<file path="src/rtl/minmax_window_pkg.sv">
// Shared types for the minmax_window streaming statistics block.
// Holds the sample width, the FSM state encoding and the comparator result encoding.
package minmax_window_pkg;

  localparam int DATA_W = 4;
  localparam int CNT_W  = 4;

  typedef enum logic [1:0] {
    EMPTY = 2'd0,
    FILL  = 2'd1,
    DONE  = 2'd2
  } state_e;

  // One-hot compare result, bit order {lt, gt, eq}
  typedef enum logic [2:0] {
    CMP_EQ = 3'b001,
    CMP_GT = 3'b010,
    CMP_LT = 3'b100
  } cmp_e;

  function automatic cmp_e cmp_pack(input logic eq, input logic gt, input logic lt);
    return cmp_e'({lt, gt, eq});
  endfunction

endpackage

</file>
<file path="src/rtl/minmax_window_mag_cmp4.sv">
// 4-bit unsigned magnitude comparator; exactly one of the three outputs is high.
module mag_cmp4
  import minmax_window_pkg::*;
(
  input  logic [DATA_W-1:0] a,
  input  logic [DATA_W-1:0] b,
  output logic              a_eq_b,
  output logic              a_gt_b,
  output logic              a_lt_b
);

  always_comb begin
    a_eq_b = (a == b);
    a_gt_b = (a > b);
    a_lt_b = (a < b);
  end

endmodule

</file>
<file path="src/rtl/minmax_window.sv">
// Streaming window max/min/max-hit counter over WINDOW unsigned 4-bit samples.
// Two comparators track running max and min; result is held until consumed.
module minmax_window
  import minmax_window_pkg::*;
#(
  parameter int WINDOW = 8  // legal 2..15, keeps count and hits inside 4 bits
) (
  input  logic              clk,
  input  logic              rst_n,
  input  logic              clr,
  input  logic              in_valid,
  output logic              in_ready,
  input  logic [DATA_W-1:0] in_data,
  output logic              res_valid,
  input  logic              res_ready,
  output logic [DATA_W-1:0] res_max,
  output logic [DATA_W-1:0] res_min,
  output logic [CNT_W-1:0]  res_max_hits
);

  localparam logic [CNT_W-1:0] WIN_LAST = CNT_W'(WINDOW);

  state_e              state_q, state_d;
  logic [CNT_W-1:0]    count_q, count_d;
  logic [CNT_W-1:0]    hits_q, hits_d;
  logic [DATA_W-1:0]   max_q, max_d;
  logic [DATA_W-1:0]   min_q, min_d;

  logic a_eq, a_gt, a_lt;
  logic b_eq, b_gt, b_lt;
  cmp_e cmp_max, cmp_min;
  logic accept;

  mag_cmp4 u_cmp_max (
    .a      (in_data),
    .b      (max_q),
    .a_eq_b (a_eq),
    .a_gt_b (a_gt),
    .a_lt_b (a_lt)
  );

  mag_cmp4 u_cmp_min (
    .a      (in_data),
    .b      (min_q),
    .a_eq_b (b_eq),
    .a_gt_b (b_gt),
    .a_lt_b (b_lt)
  );

  assign cmp_max = cmp_pack(a_eq, a_gt, a_lt);
  assign cmp_min = cmp_pack(b_eq, b_gt, b_lt);

  // Handshake flags come from registered state only
  assign in_ready  = (state_q != DONE);
  assign res_valid = (state_q == DONE);
  assign accept    = in_valid & in_ready & ~clr;

  assign res_max      = max_q;
  assign res_min      = min_q;
  assign res_max_hits = hits_q;

  always_comb begin
    state_d = state_q;
    count_d = count_q;
    hits_d  = hits_q;
    max_d   = max_q;
    min_d   = min_q;

    unique case (state_q)
      EMPTY: begin
        if (accept) begin
          max_d   = in_data;
          min_d   = in_data;
          hits_d  = CNT_W'(1);
          count_d = CNT_W'(1);
          state_d = FILL;
        end
      end
      FILL: begin
        if (accept) begin
          count_d = count_q + CNT_W'(1);
          unique case (cmp_max)
            CMP_GT: begin
              max_d  = in_data;
              hits_d = CNT_W'(1);
            end
            CMP_EQ:  hits_d = hits_q + CNT_W'(1);
            default: ;
          endcase
          if (cmp_min == CMP_LT) min_d = in_data;
          if (count_d == WIN_LAST) state_d = DONE;
        end
      end
      DONE: begin
        if (res_ready) state_d = EMPTY;
      end
      default: state_d = EMPTY;
    endcase

    // Abort wins over everything, including a result being taken this cycle
    if (clr) begin
      state_d = EMPTY;
      count_d = '0;
      hits_d  = '0;
      max_d   = '0;
      min_d   = '0;
    end
  end

  always_ff @(posedge clk or negedge rst_n) begin
    if (!rst_n) begin
      state_q <= EMPTY;
      count_q <= '0;
      hits_q  <= '0;
      max_q   <= '0;
      min_q   <= '0;
    end else begin
      state_q <= state_d;
      count_q <= count_d;
      hits_q  <= hits_d;
      max_q   <= max_d;
      min_q   <= min_d;
    end
  end

endmodule

</file>
<file path="config.mk">
export PLATFORM = asap7
export DESIGN_NAME = minmax_window
export DESIGN_NICKNAME = d
export VERILOG_FILES = /design/src/rtl/minmax_window_pkg.sv /design/src/rtl/minmax_window_mag_cmp4.sv /design/src/rtl/minmax_window.sv
export SDC_FILE = /design/constraint.sdc
export NUM_CORES = 1
export LEC_CHECK = 0
export BUFFER_PORTS_ARGS = -buffer_cell BUFx2_ASAP7_75t_R
export CAP_MARGIN = 30
export CORE_MARGIN = 1
export CORE_UTILIZATION = 35
export CORNER = TC
export CTS_CLUSTER_SIZE = 25
export DETAILED_ROUTE_END_ITERATION = 12
export GPL_TIMING_DRIVEN = 0
export PLACE_DENSITY = 0.55
export SETUP_SLACK_MARGIN = 20.0
export SLEW_MARGIN = 10
export SYNTH_ARGS = -nofsm -noshare
export SYNTH_HDL_FRONTEND = slang
export SYNTH_SLANG_ARGS = --single-unit
</file>
<file path="constraint.sdc">
# times in ps, capacitances in fF
create_clock -name clk -period 265 [get_ports clk]
set_clock_uncertainty 10 [all_clocks]
set_input_delay 26.5 -clock clk [delete_from_list [all_inputs] [get_ports clk]]
set_output_delay 26.5 -clock clk [all_outputs]
set_load 1 [all_outputs]
</file>
==> results of run 1 <==
sequential cells by signal (all words and copies together), names as in the netlist:
| name | flops |
|---|---|
| res_max | 4 |
| res_min | 4 |
| res_max_hits | 4 |
| state_q | 2 |
| count_q | 4 |
where the power goes:
group	internal (W)	switching, W	total [W]	leakage (nW)
sequential	0.0000598	0.00000621	0.0000660	2.78
clock	0.0000243	0.0000266	0.0000510	0.443
combinational	0.0000338	0.0000303	0.0000641	14.9
per-layer routing:
layer,up-vias,share of wire [%]
M1,532,-
M2,756,38
M3,71,49
M4,14,8.9
M5,0,3.0
M6,0,0
M7,-,0
critical path: cells and delay by family, from the launching register on:
family / cells / cell delay, ps
compound gates: 2 / 40
flops: 1 / 81
xor+xnor: 1 / 30
simple gates: 2 / 68
buf+inv: 1 / 21
logic make-up after synthesis:
logic type	share of synthesized area, %
other	0.251
AND/OR/NAND/NOR	20.9
flip-flops	39.1
XOR/XNOR	3.93
AO/OA/AOI/OAI	24.0
buffers and inverters	11.8
placed cells by master, fill, tap and decap left out, drive strengths merged, types with 2 or more instances in the layout:
| cell | n |
|---|---|
| AOI21 | 2 |
| OAI22 | 3 |
| INV | 22 |
| AO21 | 18 |
| OR4 | 4 |
| BUF | 52 |
| OAI21 | 3 |
| XNOR2 | 4 |
| OR3 | 5 |
| AND2 | 4 |
| AND3 | 3 |
| DFFASRHQN | 18 |
| OA21 | 4 |
| NAND2 | 7 |
| TIEHI | 18 |
| NOR2 | 5 |
| AND4 | 8 |
stage by stage:
step                      TNS, ps  std cells
after floorplan                 0        145
after global placement      -29.5        214
after detailed placement    -26.9        214
after CTS                   -1.20        233
after global routing        -24.9        239
final                       -1.48        239
repair_timing:
item                                    in CTS  in global routing
setup buffers                                8                  5
pin swaps                                    7                  5
hold endpoints to repair                    21                  1
gates resized for setup                      0                  6
hold buffers                                 7                  1
gates cloned                                 0                  0
endpoints found under the setup margin      12                 16
cell type report:
| class | count | share of cell area, % |
|---|---|---|
| tie cells | 18 | 3.36 |
| well taps | 50 | 6.22 |
| clock buffers | 4 | 1.68 |
| flip-flops and latches | 18 | 29.1 |
| repair buffers | 40 | 13.8 |
| inverters | 22 | 4.23 |
| plain buffers | 8 | 4.66 |
| multi-input cells | 79 | 36.9 |
worst paths after layout:
check                      startpoint               to  slack (ps)  cells past startpoint
max                        res_max[1]  res_max_hits[1]          -1                      6
min                             rst_n       count_q[1]           4                      3
max reg2reg                res_max[1]  res_max_hits[1]          -1                      6
min reg2reg                count_q[3]       count_q[3]          47                      1
max in group asynchronous       rst_n       res_max[3]         216                      3
min in group clk            res_ready       state_q[1]           5                      4
==> summary.txt, run 1 <==
result of the run: finished with violations
violations in the final reports: negative setup slack
number of DRC markers after the initial detailed-route iteration: 29
estimated wirelength of the detail-placed design: 246 um
number of remaining DRC errors: 0
Longest Clk Path Bufs: 2
number of distinct standard cells referenced by the synthesized netlist: 33
Chip Height: 9.06 um
required time of the critical path: 285 ps
clock tree from TritonCTS: done
count of antenna-violating nets left after detailed routing: 0
synthesized area: 17.4 um^2
peak-usage layer in the global routing report: M3
wire length reported by the detailed router: 336 um
M4 Resource Use GR: 1.91%
count of boundary I/O pins: 23
most repeated cell in the gate-level netlist after synthesis: INVx1_ASAP7_75t_R
final-report hold violation count: 0
share of the clock period used by the worst path: 101%
Row Count: 25
kind of path behind the tightest hold check: input port to asynchronous set/reset pin
top cells by area, synth: DFFASRHQNx1_ASAP7_75t_R, AO21x1_ASAP7_75t_R, INVx1_ASAP7_75t_R
highest net fanout along the worst path: 7
global-route wire length before repair: 543 um
kind of start point of the critical path: flop
Nets: 199
Worst Max-Slew Pin Slew: 82.1 ps
number of maximum-capacitance violations: 0
Arrival @ worst endpoint: 287 ps
post-layout util: 49.5%
final hold slack: 3.50 ps
Max stage delay cell, worst path: DFFASRHQNx1_ASAP7_75t_R
signed area change from the synthesized netlist to the final layout: 34.4%
deepest level of the CTS H-tree: 1
combined area of the multi-input logic cells: 8.66 um^2
wl on M2: 129 um
worst ir drop on vdd: 1920 uV
share of post-route cells with drive strength above 1: 42.9%
share of synthesized area occupied by flip-flops and latches: 39.1%
most frequently used flop master after synthesis: DFFASRHQNx1_ASAP7_75t_R
Filler Cells Inserted: 271
worst slew margin relative to its limit: 74.3%
Max Clock Freq: 3750 MHz
Global Route M2 Usage: 10.9%
number of warnings issued by yosys: 1
minimum clock period after layout: 266 ps
clock transition at the registers of the reported paths: 33 ps
routing usage on M3: 10.9%
worst-case setup slack after placement: -7.50 ps
buffers added on ports: 19
largest net degree at the start of global routing: 19
Slew Limit Fails: 0
overall track demand over capacity in global routing: 5.27%
CP Cell Sequence: XNOR2x1 > OR4x1 > OR2x2 > BUFx6f > OAI21x1 > AO32x2
via count of the first global-routing pass: 1,257
wire length per cell: 1.41 um
detailed-routing iteration count for the pre-antenna-repair pass: 2
Synth area leader: DFFASRHQNx1_ASAP7_75t_R
Clk Latency, worst-skew pair: 46 ps
power per unit of standard cell area: 7720 nW/um^2
routability-driven placement congestion ratio: 0.495
Layout Cell Area excl Fill: 23.4 um^2
via count of the routed design: 1,373
total of flip-flops plus latches after synthesis: 18
total clock buffers created by CTS: 3
M4 WL: 30 um
Synth async-reset ratio: 100%
unrepaired setup endpoints after global routing: yes
leakage power figure: 18.2 nW
total power: 0.000181 W
ranking of synthesized cells by instance count: INVx1_ASAP7_75t_R, DFFASRHQNx1_ASAP7_75t_R, AO21x1_ASAP7_75t_R
Initial Utilization: 36.8%
die span in x: 9.06 um
clock sink count: 18
Die Outline Area: 82.0 um^2
sequential standard cell area: 6.82 um^2
area share of the largest cell type after synthesis: 39.1%
instance area at placement: 21.1 um^2
synthesized instance count: 128
Core Footprint: 47.4 um^2
Antenna diodes: 0
root cell of the clock tree: BUFx2_ASAP7_75t_R
final critical-path setup slack: -1.48 ps
class of the most critical setup path: flop to flop
M3 Wirelength: 166 um
maximum cell stage delay along the critical path: 81 ps
average instance area after synthesis: 0.136 um^2
endpoint class of the critical path: flop
overflow left after global routing: 0
vias per inst: 5.74
number of setup violations in the final report: 1
Note: power is estimated with default switching activity, not from simulation.
==> run 2: changes to the inputs <==
--- a/config.mk
+++ b/config.mk
@@ -19,3 +19,4 @@
 export SYNTH_ARGS = -nofsm -noshare
 export SYNTH_HDL_FRONTEND = slang
 export SYNTH_SLANG_ARGS = --single-unit
+export TNS_END_PERCENT = 20
==> summary.txt, run 2 (same netlist as run 1, synthesis figures left out) <==
Max Clock Freq: 3730 MHz
unrepaired setup endpoints after global routing: yes
Slew Limit Fails: 0
Row Count: 25
endpoint class of the critical path: flop
final critical-path setup slack: -2.77 ps
clock transition at the registers of the reported paths: 31 ps
routability-driven placement congestion ratio: 0.490
clock tree from TritonCTS: done
Nets: 189
Worst Max-Slew Pin Slew: 84.1 ps
combined area of the multi-input logic cells: 8.66 um^2
worst-case setup slack after placement: -10.4 ps
via count of the routed design: 1,287
die span in x: 9.06 um
share of the clock period used by the worst path: 101%
worst ir drop on vdd: 1780 uV
root cell of the clock tree: BUFx2_ASAP7_75t_R
Post-Place Cells: 214
total clock buffers created by CTS: 3
Longest Clk Path Bufs: 2
number of DRC markers after the initial detailed-route iteration: 22
signed area change from the synthesized netlist to the final layout: 28.3%
leakage power figure: 16.4 nW
overflow left after global routing: 0
share of post-route cells with drive strength above 1: 39.9%
minimum clock period after layout: 268 ps
sum of negative setup slack: -4.88 ps
deepest level of the CTS H-tree: 1
buffers added on ports: 19
Antenna diodes: 0
violations in the final reports: negative setup slack
number of setup violations in the final report: 2
highest-count cells in the layout ignoring fill and taps: BUFx2_ASAP7_75t_R, INVx1_ASAP7_75t_R, DFFASRHQNx1_ASAP7_75t_R, TIEHIx1_ASAP7_75t_R, AO21x1_ASAP7_75t_R
highest net fanout along the worst path: 10
worst slew margin relative to its limit: 73.7%
wire length per cell: 1.45 um
via count of the first global-routing pass: 1,301
count of antenna-violating nets left after detailed routing: 0
Core Footprint: 47.4 um^2
clock sink count: 18
final-report hold violation count: 0
wire length reported by the detailed router: 331 um
vias per inst: 5.64
sequential standard cell area: 6.82 um^2
number of remaining DRC errors: 0
estimated wirelength of the detail-placed design: 248 um
Clk Latency, worst-skew pair: 45 ps
Die Outline Area: 82.0 um^2
global-route wire length before repair: 556 um
Chip Height: 9.06 um
most common library cell in the layout ignoring fill and taps: BUFx2_ASAP7_75t_R
Arrival @ worst endpoint: 287 ps
number of maximum-capacitance violations: 0
largest net degree at the start of global routing: 19
power per unit of standard cell area: 7230 nW/um^2
Filler Cells Inserted: 265
overall track demand over capacity in global routing: 5.36%
total power: 0.000162 W
required time of the critical path: 284 ps
count of boundary I/O pins: 23
kind of start point of the critical path: flop
detailed-routing iteration count for the pre-antenna-repair pass: 4
class of the most critical setup path: flop to flop
Cell Count, Final, Fillers Out: 228
result of the run: finished with violations
Initial Utilization: 36.8%
final hold slack: 3.37 ps
kind of path behind the tightest hold check: input port to flop
## run 2: cell types whose count changed in the layout (fill, tap and decap cells not counted), sizes merged
cell  before  now
BUF       52   41
## run 2: per-layer routing
metal / GRT usage, % / up-vias / wire length [um]
M7: 0 / - / 0
M6: 0 / 0 / 0
M5: 1.84 / 0 / 7
M4: 1.91 / 12 / 26
M3: 11.1 / 56 / 170
M2: 11.2 / 707 / 127
M1: - / 512 / -
## run 2: where the power goes
part,internal [W],switching [W]
Sequential,0.0000598,0.00000654
Combinational,0.0000298,0.0000291
Clock,0.0000119,0.0000245
Total,0.000101,0.0000602
## run 2: cell type report
cell class / count / area share, %
Buffer: 8 / 4.89
Clock buffer: 3 / 0.978
Inverter: 22 / 4.50
Multi-Input combinational cell: 79 / 38.7
Sequential cell: 18 / 30.5
Tap cell: 50 / 6.52
Tie cell: 18 / 3.52
Timing Repair Buffer: 30 / 10.4
## run 2: timing repair
item                                    4_1_cts  5_1_grt
hold endpoints to repair                     20        1
endpoints found under the setup margin       12       13
resized for setup                             2        4
setup buffers                                 4        0
hold buffers                                  6        1
pin swaps                                    10        7
## run 2: through the flow
step | cell area (um^2) | utilization, %
floorplan | 18.2 | -
global placement | 21.1 | 44.5
detailed placement | 21.1 | 44.5
CTS | 22.1 | 46.7
global route | 22.4 | 47.2
finish | 22.4 | 47.2
## run 2: worst max-delay path, cell delays in order (launching register included)
cell	delay (ps)
DFFASRHQNx1_ASAP7_75t_R	77
AO21x1_ASAP7_75t_R	29
BUFx6f_ASAP7_75t_R	23
OA31x2_ASAP7_75t_R	39
BUFx12f_ASAP7_75t_R	24
AND4x1_ASAP7_75t_R	31
AO21x2_ASAP7_75t_R	17
## run 2: worst paths after layout
| kind | startpoint | endpoint | slack [ps] | cells after the start |
|---|---|---|---|---|
| max in group asynchronous | rst_n | res_max_hits[3] | 213 | 3 |
| min in group asynchronous | rst_n | count_q[1] | 6 | 3 |
| worst max-delay path | state_q[1] | res_max[2] | -3 | 6 |
| worst max register to register | state_q[1] | res_max[2] | -3 | 6 |
| worst min register to register | count_q[3] | count_q[3] | 48 | 1 |
| worst min-delay path | in_data[2] | res_min[2] | 3 | 3 |
